==> config.mk <==
export PLATFORM = asap7
export DESIGN_NAME = mem_access_sequencer
export DESIGN_NICKNAME = d
export VERILOG_FILES = /design/src/rtl/cpu_pkg.sv /design/src/rtl/mem_timeout_ctr.sv /design/src/rtl/mem_access_sequencer.sv
export SDC_FILE = /design/constraint.sdc
export NUM_CORES = 1
export LEC_CHECK = 0
export BUFFER_PORTS_ARGS = -buffer_cell BUFx2_ASAP7_75t_R
export CAP_MARGIN = 10
export CORE_UTILIZATION = 50
export CORNER = WC
export DETAILED_ROUTE_END_ITERATION = 8
export GPL_ROUTABILITY_DRIVEN = 0
export GPL_TIMING_DRIVEN = 0
export PLACE_DENSITY = 0.91
export SETUP_SLACK_MARGIN = 20.0
export SYNTH_ARGS = -nofsm -noshare
export SYNTH_HDL_FRONTEND = slang
export SYNTH_SLANG_ARGS = --single-unit
==> constraint.sdc <==
# times in ps, capacitances in fF
create_clock -name clk -period 510 [get_ports clk]
set_clock_uncertainty 15 [all_clocks]
set_input_delay 25.5 -clock clk [delete_from_list [all_inputs] [get_ports clk]]
set_output_delay 25.5 -clock clk [all_outputs]
set_load 1 [all_outputs]
==> src/rtl/cpu_pkg.sv <==
// Shared types and default widths for the memory access sequencer.
// mem_seq_state_t encodes the IDLE -> REQ -> DONE handshake walk.
package cpu_pkg;
  localparam int ADDR_W_DEF = 32;
  localparam int DATA_W_DEF = 32;

  typedef enum logic [1:0] {
    MS_IDLE,
    MS_REQ,
    MS_DONE
  } mem_seq_state_t;
endpackage

==> src/rtl/mem_timeout_ctr.sv <==
// REQ-phase wait counter: clears on REQ entry, counts un-acked REQ cycles.
// expired_o fires combinationally in the REQ cycle that makes the count reach TMO_MAX.
module mem_timeout_ctr #(
  parameter int TMO_MAX = 255
) (
  input  logic clk,
  input  logic rst,
  input  logic clear_i,
  input  logic inc_i,
  output logic expired_o
);
  localparam int CW = $clog2(TMO_MAX + 1);

  logic [CW-1:0] cnt_q;

  always_ff @(posedge clk) begin
    if (rst) begin
      cnt_q <= '0;
    end else if (clear_i) begin
      cnt_q <= '0;
    end else if (inc_i) begin
      cnt_q <= cnt_q + 1'b1;
    end
  end

  assign expired_o = inc_i && (cnt_q == CW'(TMO_MAX - 1));
endmodule

==> src/rtl/mem_access_sequencer.sv <==
// Turns controller fetch/load/store accesses into mem_req/mem_ack transactions and stalls via clk_en.
// Optional REQ timeout abort is compiled in with `define MEM_TIMEOUT_EN.
module mem_access_sequencer
  import cpu_pkg::*;
#(
  parameter int ADDR_W = ADDR_W_DEF,
  parameter int DATA_W = DATA_W_DEF
`ifdef MEM_TIMEOUT_EN
  ,
  parameter int TMO_MAX = 255
`endif
) (
  input  logic              clk,
  input  logic              rst,
  input  logic              acc_rd,
  input  logic              acc_wr,
  input  logic [ADDR_W-1:0] acc_addr,
  input  logic [DATA_W-1:0] acc_wdata,
  output logic              clk_en,
  output logic [DATA_W-1:0] rdata,
  output logic              rdata_vld,
  output logic              mem_req,
  output logic              mem_we,
  output logic [ADDR_W-1:0] mem_addr,
  output logic [DATA_W-1:0] mem_wdata,
  input  logic              mem_ack,
  input  logic [DATA_W-1:0] mem_rdata,
  output logic              acc_err
);
  mem_seq_state_t    state_q, state_d;
  logic [ADDR_W-1:0] addr_q, addr_d;
  logic [DATA_W-1:0] wdata_q, wdata_d;
  logic [DATA_W-1:0] rdata_q, rdata_d;
  logic              we_q, we_d;
  logic              err_q, err_d;
  logic              tmo_expired;

`ifdef MEM_TIMEOUT_EN
  mem_timeout_ctr #(
    .TMO_MAX(TMO_MAX)
  ) u_tmo (
    .clk      (clk),
    .rst      (rst),
    .clear_i  ((state_q == MS_IDLE) && (acc_rd || acc_wr)),
    .inc_i    ((state_q == MS_REQ) && !mem_ack),
    .expired_o(tmo_expired)
  );
`else
  assign tmo_expired = 1'b0;
`endif

  always_ff @(posedge clk) begin
    if (rst) begin
      state_q <= MS_IDLE;
      addr_q  <= '0;
      wdata_q <= '0;
      rdata_q <= '0;
      we_q    <= 1'b0;
      err_q   <= 1'b0;
    end else begin
      state_q <= state_d;
      addr_q  <= addr_d;
      wdata_q <= wdata_d;
      rdata_q <= rdata_d;
      we_q    <= we_d;
      err_q   <= err_d;
    end
  end

  always_comb begin
    state_d = state_q;
    addr_d  = addr_q;
    wdata_d = wdata_q;
    rdata_d = rdata_q;
    we_d    = we_q;
    err_d   = err_q;
    clk_en  = 1'b1;
    mem_req = 1'b0;
    case (state_q)
      MS_IDLE: begin
        if (acc_rd || acc_wr) begin
          clk_en  = 1'b0;
          addr_d  = acc_addr;
          wdata_d = acc_wdata;
          // A simultaneous rd+wr is treated as a write and flagged.
          we_d    = acc_wr;
          if (acc_rd && acc_wr) err_d = 1'b1;
          state_d = MS_REQ;
        end
      end
      MS_REQ: begin
        mem_req = 1'b1;
        clk_en  = 1'b0;
        if (mem_ack) begin
          if (!we_q) rdata_d = mem_rdata;
          state_d = MS_DONE;
        end else if (tmo_expired) begin
          err_d   = 1'b1;
          rdata_d = '0;
          state_d = MS_DONE;
        end
      end
      MS_DONE: state_d = MS_IDLE;
      default: state_d = MS_IDLE;
    endcase
  end

  assign rdata     = rdata_q;
  assign rdata_vld = (state_q == MS_DONE) && !we_q;
  assign mem_we    = we_q;
  assign mem_addr  = addr_q;
  assign mem_wdata = wdata_q;
  assign acc_err   = err_q;
endmodule

---- After elaboration in Yosys (flattened, before gate mapping) ----
Cells that the tools add are included.
operators by class
  $add $sub $neg .......................... 0
  $mul .................................... 0
  divide/modulo/power cells ............... 0
  order comparisons ....................... 0
  eq/ne operators ......................... 4
  shift-type cells ........................ 0
  multiplexer cells ....................... 8
  bitwise logic cells ..................... 1
  reductions and logical operators ........ 9
operators with widths
  operator                                                         count
  32-bit two-way mux                                               2
  3-bit AND reduction                                              2
  2-bit two-way mux                                                2
  2-bit != test, second input constant                             2
  2-bit one-hot mux with 2 select lines                            1
  2-bit AND reduction                                              2
  2-bit by 1-bit == test with 1-bit output, second input constant  1
  2-bit == test, second input constant                             1
  1-bit logical AND                                                2
  2-bit logical NOT                                                1
  1-bit two-way mux                                                2
  1-bit one-hot mux with 2 select lines                            1
  1-bit logical NOT                                                1
  1-bit logical OR                                                 1
  1-bit NOT                                                        1
word-level totals
  register bits ........................... 100
  bits in latches ......................... 0
  bits in writable memories ............... 0
  memory bits (read-only) ................. 0
  input port bits ......................... 101
  logic and storage cells ................. 28
  memories ................................ 0

---- Logic depth before layout (Yosys ltp) ----
Gate-level depths: netlist of run 1.
  depth in word-level cells ............... 3
  depth in mapped cells ................... 6
  mapped depth without buffers ............ 3

---- Least setup slack after synthesis of run 1 ----
OpenSTA, ideal clock, no wires.
  kind .................................... reg2reg
  start point ............................. register state_q[0]
  end point ............................... register addr_q[10] (netlist: mem_addr[10])
  setup time .............................. 7.9 ps
  arrival ................................. 346.3 ps
  slack ................................... 140.7 ps
  stages on the path, launching flop included .. 7
  buffers on the path ..................... 3
  clock period less this slack ............ 369.3 ps
  path through ............................ DFFHQNx1 -> OA211x2 -> BUFx12f -> BUFx12f -> OR2x2 -> OA211x2 -> BUFx6f
on the way
  cells in the longest elaborated chain, start to end .. 2
RTL lines
  element                        RTL line                    source
  start, declared                mem_access_sequencer.sv:30  mem_seq_state_t state_q, state_d;
  start signal, assigned         mem_access_sequencer.sv:61  state_q <= state_d;
  2-bit logical NOT              mem_access_sequencer.sv:79  case (state_q)
  2-bit AND reduction (no line)  -
  end signal, assigned           mem_access_sequencer.sv:62  addr_q <= addr_d;
  end, declared                  mem_access_sequencer.sv:31  logic [ADDR_W-1:0] addr_q, addr_d;
No other way between the ends.
A chain may end at the register's enable or synchronous reset.

---- Worst setup path in the final report of run 1 ----
  start point ............................. register state_q[0]
  end point ............................... output mem_req
on the way
  cells in the longest elaborated chain, start to end .. 2
RTL lines
  element                                   RTL line                    source
  2-bit by 1-bit == test with 1-bit output  mem_access_sequencer.sv:79
  1-bit two-way mux                         mem_access_sequencer.sv:79
  end, declared                             mem_access_sequencer.sv:22  output logic mem_req,
No other way between the ends.

==> impl_metrics.yaml, run 1 <==
run_status:
  status: "finished, final reports clean"
sta:
  finalCritPeriodShare_pct: 84.9
  finalMaxSlewViolations: 0
  holdWs_ps: 5.99
  worst_pin_slew_ps: 121
  rsz0062_at_grt: "no"
  max_freq_ghz: 2.31
  setup_viol_count_final: 0
  slew_headroom_pct: 62.3
  timing.final.ws_setup_ps: 77.0
  fin_crit_ps: 433
  fin_tns_setup_ps: 0
  finalHoldViolCount: 0
route:
  dr.pass1.iters: 4
  vias_per_cell: 6.17
  num_vias: 5919
  wl_per_cell_um: 1.77
  drt-total-wl_um: 1700
  drc: 0
  ant_nets: 0
  drt_iter0_markers: 139
synthesis:
  synth_cell_type_count: 22
  synth_common_cells: "INVx1, DFFHQNx1, OA211x2, OR2x2, BUFx6f"
  yosysSeqAreaShare_pct: 40.3
  yosysWarnings: 1
  synth_fp_nets: 647
  synth_ff_type: "DFFHQNx1"
  synthCells: 546
  syn_area_um2: 72.3
  ys_seq_elements: 100
  post-synth-top-count-cell: "INVx1"
  async_reset_ff_share_pct: 0
  yosys.area.top_type: "DFFHQNx1"
  synthTopCellsByArea: "DFFHQNx1, BUFx6f, OA211x2, INVx1, AOI211x1"
  syn_area_per_cell_um2: 0.132
  synth_top_area_share_pct: 40.3
grt:
  grt_overflow: 0
  grt_max_degree: 16
  track_usage_pct: 10.6
  grt_pass1_vias: 5825
  grt_pass1_wl_um: 2700
min_path:
  min_to: "acc_err"
  hp-start: "acc_rd"
  whs_path_depth: 4
  holdCritPathClass: "in -> reg"
power:
  leakage_nw: 1370
  combPwrFrac_pct: 31.2
  power_density_nw_per_um2: 5020
  p_int_mw: 0.377
  p_total_mw: 0.501
  vdd_ir_drop_max_mv: 2.28
  netSwitchingFraction_pct: 24.5
  switchingPower_mw: 0.123
  sequentialPowerShare_pct: 42.4
  p_clk_share_pct: 26.4
clock_tree:
  clk_path_buf_depth: 2
  clk_pin_slew_ps: 43
  postCtsSetupBuffers: 0
  cts.sinks: 100
  clockRootBuffer: "BUFx4"
  cts.htree.levels: 3
  cts_tree: "built"
  clock_latency_ps: 95
  numCtsBuffers: 9
die:
  pin_count: 202
  rows: 44
  die_w_um: 14.0
  coreArea_um2: 142
  die_height_um: 14.0
  dieArea_um2: 197
  start_util_pct: 50.8
final_layout:
  n_antenna_cell: 0
  final_core_util_pct: 70.1
  final_cells: 959
  num-fill-cells: 569
  area_delta_synth_final_pct: 38.2
  postLayoutCellArea_um2: 99.9
  fin_nets: 968
  drive_gt1_share_pct: 64.4
setup_path:
  r2r_end: "mem_wdata[7]"
  cp-end-kind: "output pin"
  reg2reg_depth: 6
  r2r_slack_ps: 115
  critPathKind: "reg -> out"
  worstPathMaxFanout: 10
  worstPathArrival_ps: 392
  r2r-start: "state_q[0]"
  cp.required_ps: 470
  start_kind: "flop"
placement:
  dp_cells: 834
  dp_slack_ps: 122
  postPlaceCellArea_um2: 89.4
  hpwl_um: 1150
  portBuffers: 200
job:
  cap_violations: 0
placed cells by master (no fill, tap or decap):
cell        n
AND2x2      1
AND2x4      1
AND3x1      5
AND5x1     32
AO21x1      2
AOI211x1   32
AOI21x1     1
BUFx10      2
BUFx12f     7
BUFx2     342
BUFx24      2
BUFx3       5
BUFx4       9
BUFx4f      2
BUFx6f     59
DFFHQNx1  100
INVx1     133
INVx2       1
NAND2x1     2
NOR2x1      1
OA211x2    64
OA21x2      2
OAI21x1     1
OR2x2      63
OR3x1       1
OR4x2       1
cell families after synthesis:
| kind of cell | Yosys count | synth area share, % |
|---|---|---|
| buffers and inverters | 237 | 26.4 |
| AND/OR/NAND/NOR | 107 | 14.4 |
| AO/OA/AOI/OAI | 102 | 18.9 |
| flip-flops | 100 | 40.3 |
worst max-delay path by stage:
stage	start	end	slack, ps
after global routing	state_q[0]	mem_req	56
after CTS	state_q[0]	mem_req	77
after global placement	state_q[1]	mem_addr[25]	125
after floorplan	state_q[0]	mem_addr[10]	141
after detailed placement	state_q[1]	mem_wdata[1]	122
final	state_q[0]	mem_req	77
state kept, by name, summed over array words and instances, names as in the netlist:
name	count
acc_err	1
rdata	32
mem_we	1
state_q	2
mem_addr	32
mem_wdata	32
repair_timing:
action / 4_1_cts / 5_1_grt
hold endpoints to repair: 100 / 1
resized for setup: 0 / 0
hold buffers: 109 / 1
critical path, cell delays in order, from the launching register on:
cell	delay (ps)
DFFHQNx1	111
INVx1	55
BUFx2	61
AND2x2	40
BUFx2	29
routing by layer:
metal,up-vias,GRT usage (%),routed length (um)
M1,2347,-,-
M2,2978,21.7,575
M3,483,20.8,773
M4,111,5.37,254
M5,0,4.01,99
M6,0,0,0
M7,-,0,0
layout make-up:
cell class                 instances  area [um^2]  area share (%)
sequential                       100         29.2            29.2
multi-input combinational        209         24.1            24.1
timing repair buffer             310         22.6            22.6
buffer                           103         13.2            13.2
inverter                         134         5.88            5.88
tap                               88         2.57            2.57
clock buffer                      15         2.43            2.44
power by group through the flow:
stage | logic [mW] | clock network (mW) | registers (mW)
finish | 0.156 | 0.132 | 0.213
global route | 0.163 | 0.139 | 0.213
CTS | 0.155 | 0.134 | 0.213
detailed placement | 0.143 | 0 | 0.220
global placement | 0.142 | 0 | 0.220
floorplan | 0.106 | 0 | 0.219
No activity file was read; power rests on OpenSTA's default activity.
==> inputs of run 2 (changes only) <==
Settings changed: ABC_AREA set to 1, PLACE_DENSITY 0.91 to 0.9.
Clock period 510 ps to 415 ps, I/O delays scaled along.
==> run 2 against run 1 <==
Compared with the run above: combinational power grew 25%; die area up 5.4%; critical path depth increased by 2; largest cell class unchanged; core utilization grew 8.5 points; critical endpoint is now rdata[25].
==> impl_metrics.yaml, run 2 <==
final_layout:
  layout_common_cells: "BUFx2, INVx1, DFFHQNx1"
  fin_nets: 1176
  final-seq-area_um2: 29.2
  multi_input_area_um2: 38.5
  num-fill-cells: 564
  postLayoutCellArea_um2: 118
  final_core_util_pct: 78.7
  final_common_cell: "BUFx2"
  area_delta_synth_final_pct: 53.8
  n_antenna_cell: 0
  drive_gt1_share_pct: 59.0
route:
  wl_per_cell_um: 1.90
  ant_nets: 0
  drt-total-wl_um: 2220
  dr.pass1.iters: 4
  vias_per_cell: 6.12
  num_vias: 7149
  drc: 0
  drt_iter0_markers: 117
setup_path:
  worstPathMaxFanout: 10
  cp-end-kind: "flop"
  r2r-start: "mem_we"
  critPathKind: "reg -> reg"
  startpoint: "mem_we"
  cp_slowest_cell: "DFFHQNx1"
  worstPathArrival_ps: 439
  cp.required_ps: 474
  crit_top_cell: "BUFx2"
  crit_chain: "AND2x2 -> BUFx2 -> BUFx2 -> NAND3x1 -> BUFx2 -> AOI21x1"
  start_kind: "flop"
  cp_slowest_stage_delay_ps: 106
placement:
  hpwl_um: 1250
  postPlaceCellArea_um2: 94.0
  portBuffers: 200
run_status:
  status: "finished, final reports clean"
clock_tree:
  clk_path_buf_depth: 2
  clk_pin_slew_ps: 43
  clock_latency_ps: 96
  cts_tree: "built"
  cts.htree.levels: 3
  clockRootBuffer: "BUFx4"
  numCtsBuffers: 9
  cts.sinks: 100
grt:
  track_usage_pct: 11.4
  grt_overflow: 0
  grt_pass1_vias: 6233
  grt_max_degree: 15
  grt_pass1_wl_um: 3030
sta:
  setup_viol_count_final: 0
  slew_headroom_pct: 65.8
  worst_pin_slew_ps: 109
  finalHoldViolCount: 0
  max_freq_ghz: 2.63
  rsz0062_at_grt: "yes"
  fin_crit_ps: 380
  finalCritPeriodShare_pct: 91.5
  finalMaxSlewViolations: 0
  fin_tns_setup_ps: 0
synthesis:
  yosys.area.top_type: "DFFHQNx1"
  synth_ff_type: "DFFHQNx1"
  async_reset_ff_share_pct: 0
  synth_common_cells: "INVx1, DFFHQNx1, AOI21x1, OAI21x1, NAND2x2"
  synthCells: 553
  synthTopCellsByArea: "DFFHQNx1, AOI21x1, OAI21x1, NAND2x2, NAND3x1"
  synth_cell_type_count: 17
  syn_area_per_cell_um2: 0.139
  synth_top_area_share_pct: 38.0
  yosysWarnings: 1
  synth_fp_nets: 654
  syn_area_um2: 76.8
  post-synth-top-count-cell: "INVx1"
  yosysSeqAreaShare_pct: 38.0
  ys_seq_elements: 100
die:
  pin_count: 202
  dieArea_um2: 207
  start_util_pct: 51.1
  die_height_um: 14.4
  rows: 45
  coreArea_um2: 150
  die_w_um: 14.4
power:
  power_density_nw_per_um2: 4700
  leakage_nw: 1390
  vdd_ir_drop_max_mv: 2.23
min_path:
  holdCritPathClass: "in -> reg"
  hp-start: "acc_rd"
job:
  cap_violations: 0
run 2: changes by cell type in the layout (fill, tap and decap cells not counted), sizes merged, moves of 2 or more:
cell / before / now
OR2: 63 / 0
NAND3: 0 / 33
NOR2: 1 / 4
AND5: 32 / 0
OA211: 64 / 0
AND3: 5 / 1
NAND2: 2 / 68
AOI211: 32 / 0
AOI21: 1 / 98
OA21: 2 / 0
INV: 134 / 104
OAI21: 1 / 97
BUF: 428 / 569
run 2: worst max-delay path, delay by kind of cell (launching register included):
kind | cells | cell delay (ps)
simple gates | 2 | 66
compound gates | 1 | 17
buf+inv | 3 | 150
flops | 1 | 106
run 2: final cells by class:
| class | count | share of cell area (%) |
|---|---|---|
| Timing Repair Buffer | 511 | 31.6 |
| Sequential cell | 100 | 24.7 |
| Clock buffer | 12 | 0.999 |
| Tap cell | 90 | 2.22 |
| Inverter | 102 | 3.77 |
| Multi-Input combinational cell | 305 | 32.6 |
| Clock inverter | 2 | 0.123 |
| Buffer | 46 | 4.02 |
run 2: per-stage QoR:
| stage | instances | hold WS, ps | setup WS [ps] | power, mW |
|---|---|---|---|---|
| floorplan | 553 | 11.6 | 78.8 | 0.364 |
| global placement | 843 | 45.8 | 59.8 | 0.408 |
| detailed placement | 843 | 46.4 | 52.7 | 0.409 |
| CTS | 1034 | -54.3 | 33.9 | 0.533 |
| global route | 1168 | 0.268 | 15.4 | 0.571 |
| finish | 1168 | 6.59 | 35.2 | 0.556 |
run 2: worst paths after layout:
path          endpoint  slack (ps)  cells past startpoint
max          rdata[25]          35                      6
min            acc_err           7                      5
max reg2reg  rdata[25]          35                      6
min reg2reg    acc_err          65                      1
run 2: cells by family after synthesis:
kind of cell | share of synthesized area (%)
compound gates | 29.8
buf+inv | 11.9
simple gates | 20.3
flops | 38.0
run 2: power breakdown:
group	leakage, nW	switching, mW	internal [mW]
combinational	1100	0.107	0.0876
sequential	269	0.00471	0.244
clock	20.7	0.0721	0.0394
run 2: what timing repair did:
action	4_1_cts	5_1_grt
pin swaps	1	1
endpoints found under the setup margin	2	6
endpoints found under the hold margin	100	95
hold buffers	175	128
setup buffers	2	6
resized for setup	1	2
run 2: metal layers:
metal	up-vias	routed length, um	GRT usage [%]	share of wire [%]
M1	2789	-	-	-
M4	110	259	5.91	12
M5	0	92	3.06	4.1
M7	-	0	0	0
M2	3736	698	23.3	31
M6	0	0	0	0
M3	514	1170	23.2	53
==> inputs of run 3 (changes only) <==
Settings changed: CELL_PAD_IN_SITES_DETAIL_PLACEMENT set to 0, CELL_PAD_IN_SITES_GLOBAL_PLACEMENT set to 1, CORE_UTILIZATION 50 to 40, PLACE_DENSITY 0.9 to 0.93.
==> run 3 against run 2 <==
Compared with the run above: flip-flop and latch count did not move; sequential share of layout area fell by 0.20 points; non-clock buffer count is 1 lower; setup slack improved by 1.4 ps; fmax is 0.37% higher; first-iteration DRC count shrank 37%.
==> impl_metrics.yaml, run 3 (synthesis results as in run 2) <==
run_status:
  status: "finished, final reports clean"
placement:
  portBuffers: 200
  hpwl_um: 1270
  postPlaceCellArea_um2: 94.4
  dp_slack_ps: 54.3
clock_tree:
  clk_path_buf_depth: 2
  cts_tree: "built"
  cts.htree.levels: 3
  numCtsBuffers: 9
  clock_latency_ps: 97
  cts.sinks: 100
  clk_pin_slew_ps: 46
  clockRootBuffer: "BUFx4"
setup_path:
  startpoint: "state_q[0]"
  worstPathArrival_ps: 438
  cp.required_ps: 475
  worstPathMaxFanout: 10
  r2r_slack_ps: 37
  critPathKind: "reg -> reg"
  start_kind: "flop"
  reg2reg_depth: 7
  r2r-start: "state_q[0]"
  r2r_end: "rdata[16]"
  cp-end-kind: "flop"
grt:
  grt_pass1_wl_um: 2900
  grt_pass1_vias: 6035
  grt_max_degree: 16
  track_usage_pct: 9.00
  grt_overflow: 0
sta:
  rsz0062_at_grt: "no"
  finalHoldViolCount: 0
  timing.final.ws_setup_ps: 36.6
  finalMaxSlewViolations: 0
  setup_viol_count_final: 0
  max_freq_ghz: 2.64
  holdWs_ps: 5.32
  fin_crit_ps: 378
  fin_tns_setup_ps: 0
  slew_headroom_pct: 66.0
  worst_pin_slew_ps: 109
  finalCritPeriodShare_pct: 91.2
final_layout:
  n_antenna_cell: 0
  area_delta_synth_final_pct: 55.1
  postLayoutCellArea_um2: 119
  final_common_cell: "BUFx2"
  layout_common_cells: "BUFx2, INVx1, DFFHQNx1"
  fin_nets: 1175
  drive_gt1_share_pct: 59.1
job:
  cap_violations: 0
route:
  dr.pass1.iters: 3
  drc: 0
  drt_iter0_markers: 74
  ant_nets: 0
  vias_per_cell: 5.76
  num_vias: 6801
  drt-total-wl_um: 2010
  wl_per_cell_um: 1.70
die:
  die_height_um: 15.9
  rows: 51
  pin_count: 202
  start_util_pct: 40.4
  dieArea_um2: 252
  coreArea_um2: 190
  die_w_um: 15.9
power:
  power_density_nw_per_um2: 4910
  leakage_nw: 1410
  vdd_ir_drop_max_mv: 1.85
min_path:
  whs_path_depth: 5
  hp-start: "rst"
  holdCritPathClass: "in -> reg"
  min_to: "state_q[1]"
## run 3: cell type report
cell class | count | area [um^2]
repair buffers | 510 | 37.3
clock inverters | 1 | 0.102
flip-flops and latches | 100 | 29.2
plain buffers | 46 | 4.72
well taps | 102 | 2.97
multi-input cells | 305 | 38.5
clock buffers | 15 | 1.94
fillers | 886 | 71.2
inverters | 102 | 4.48
## run 3: layer usage
metal	wire, um	track usage (%)
M6	0	0
M2	664	18.4
M3	1010	18.0
M5	105	3.26
M4	231	4.42
M7	0	0
## run 3: what timing repair did
item                                    CTS  global route
resized for setup                         1             1
endpoints found under the setup margin    2             3
hold buffers                            175           129
setup buffers                             2             4
pin swaps                                 1             1
endpoints found under the hold margin   100            96
## run 3: critical path: stages (launching register included)
cell	delay (ps)
DFFHQNx1	88
BUFx6f	38
NOR2x2	18
BUFx2	44
BUFx2	77
NAND3x1	22
BUFx2	35
AOI21x1	17
## run 3: worst max path at each step
stage	to	slack [ps]
2_1_floorplan	rdata[10]	79
3_5_place_dp	rdata[14]	54
4_1_cts	mem_addr[15]	36
6_report	rdata[16]	37
5_1_grt	rdata[14]	20
3_3_place_gp	rdata[14]	55
## run 3: report_power, final
part | total, mW | switching (mW) | internal, mW
registers | 0.248 | 0.00438 | 0.244
logic | 0.192 | 0.104 | 0.0870
clock network | 0.144 | 0.0748 | 0.0691
total | 0.584 | 0.183 | 0.400
## run 3: stage by stage
| stage | utilization, % | total power [mW] | std cells |
|---|---|---|---|
| floorplan | - | 0.364 | 553 |
| CTS | 57.5 | 0.569 | 1048 |
| global placement | 49.6 | 0.409 | 855 |
| finish | 62.6 | 0.584 | 1181 |
| detailed placement | 49.6 | 0.410 | 855 |
| global route | 62.6 | 0.603 | 1181 |
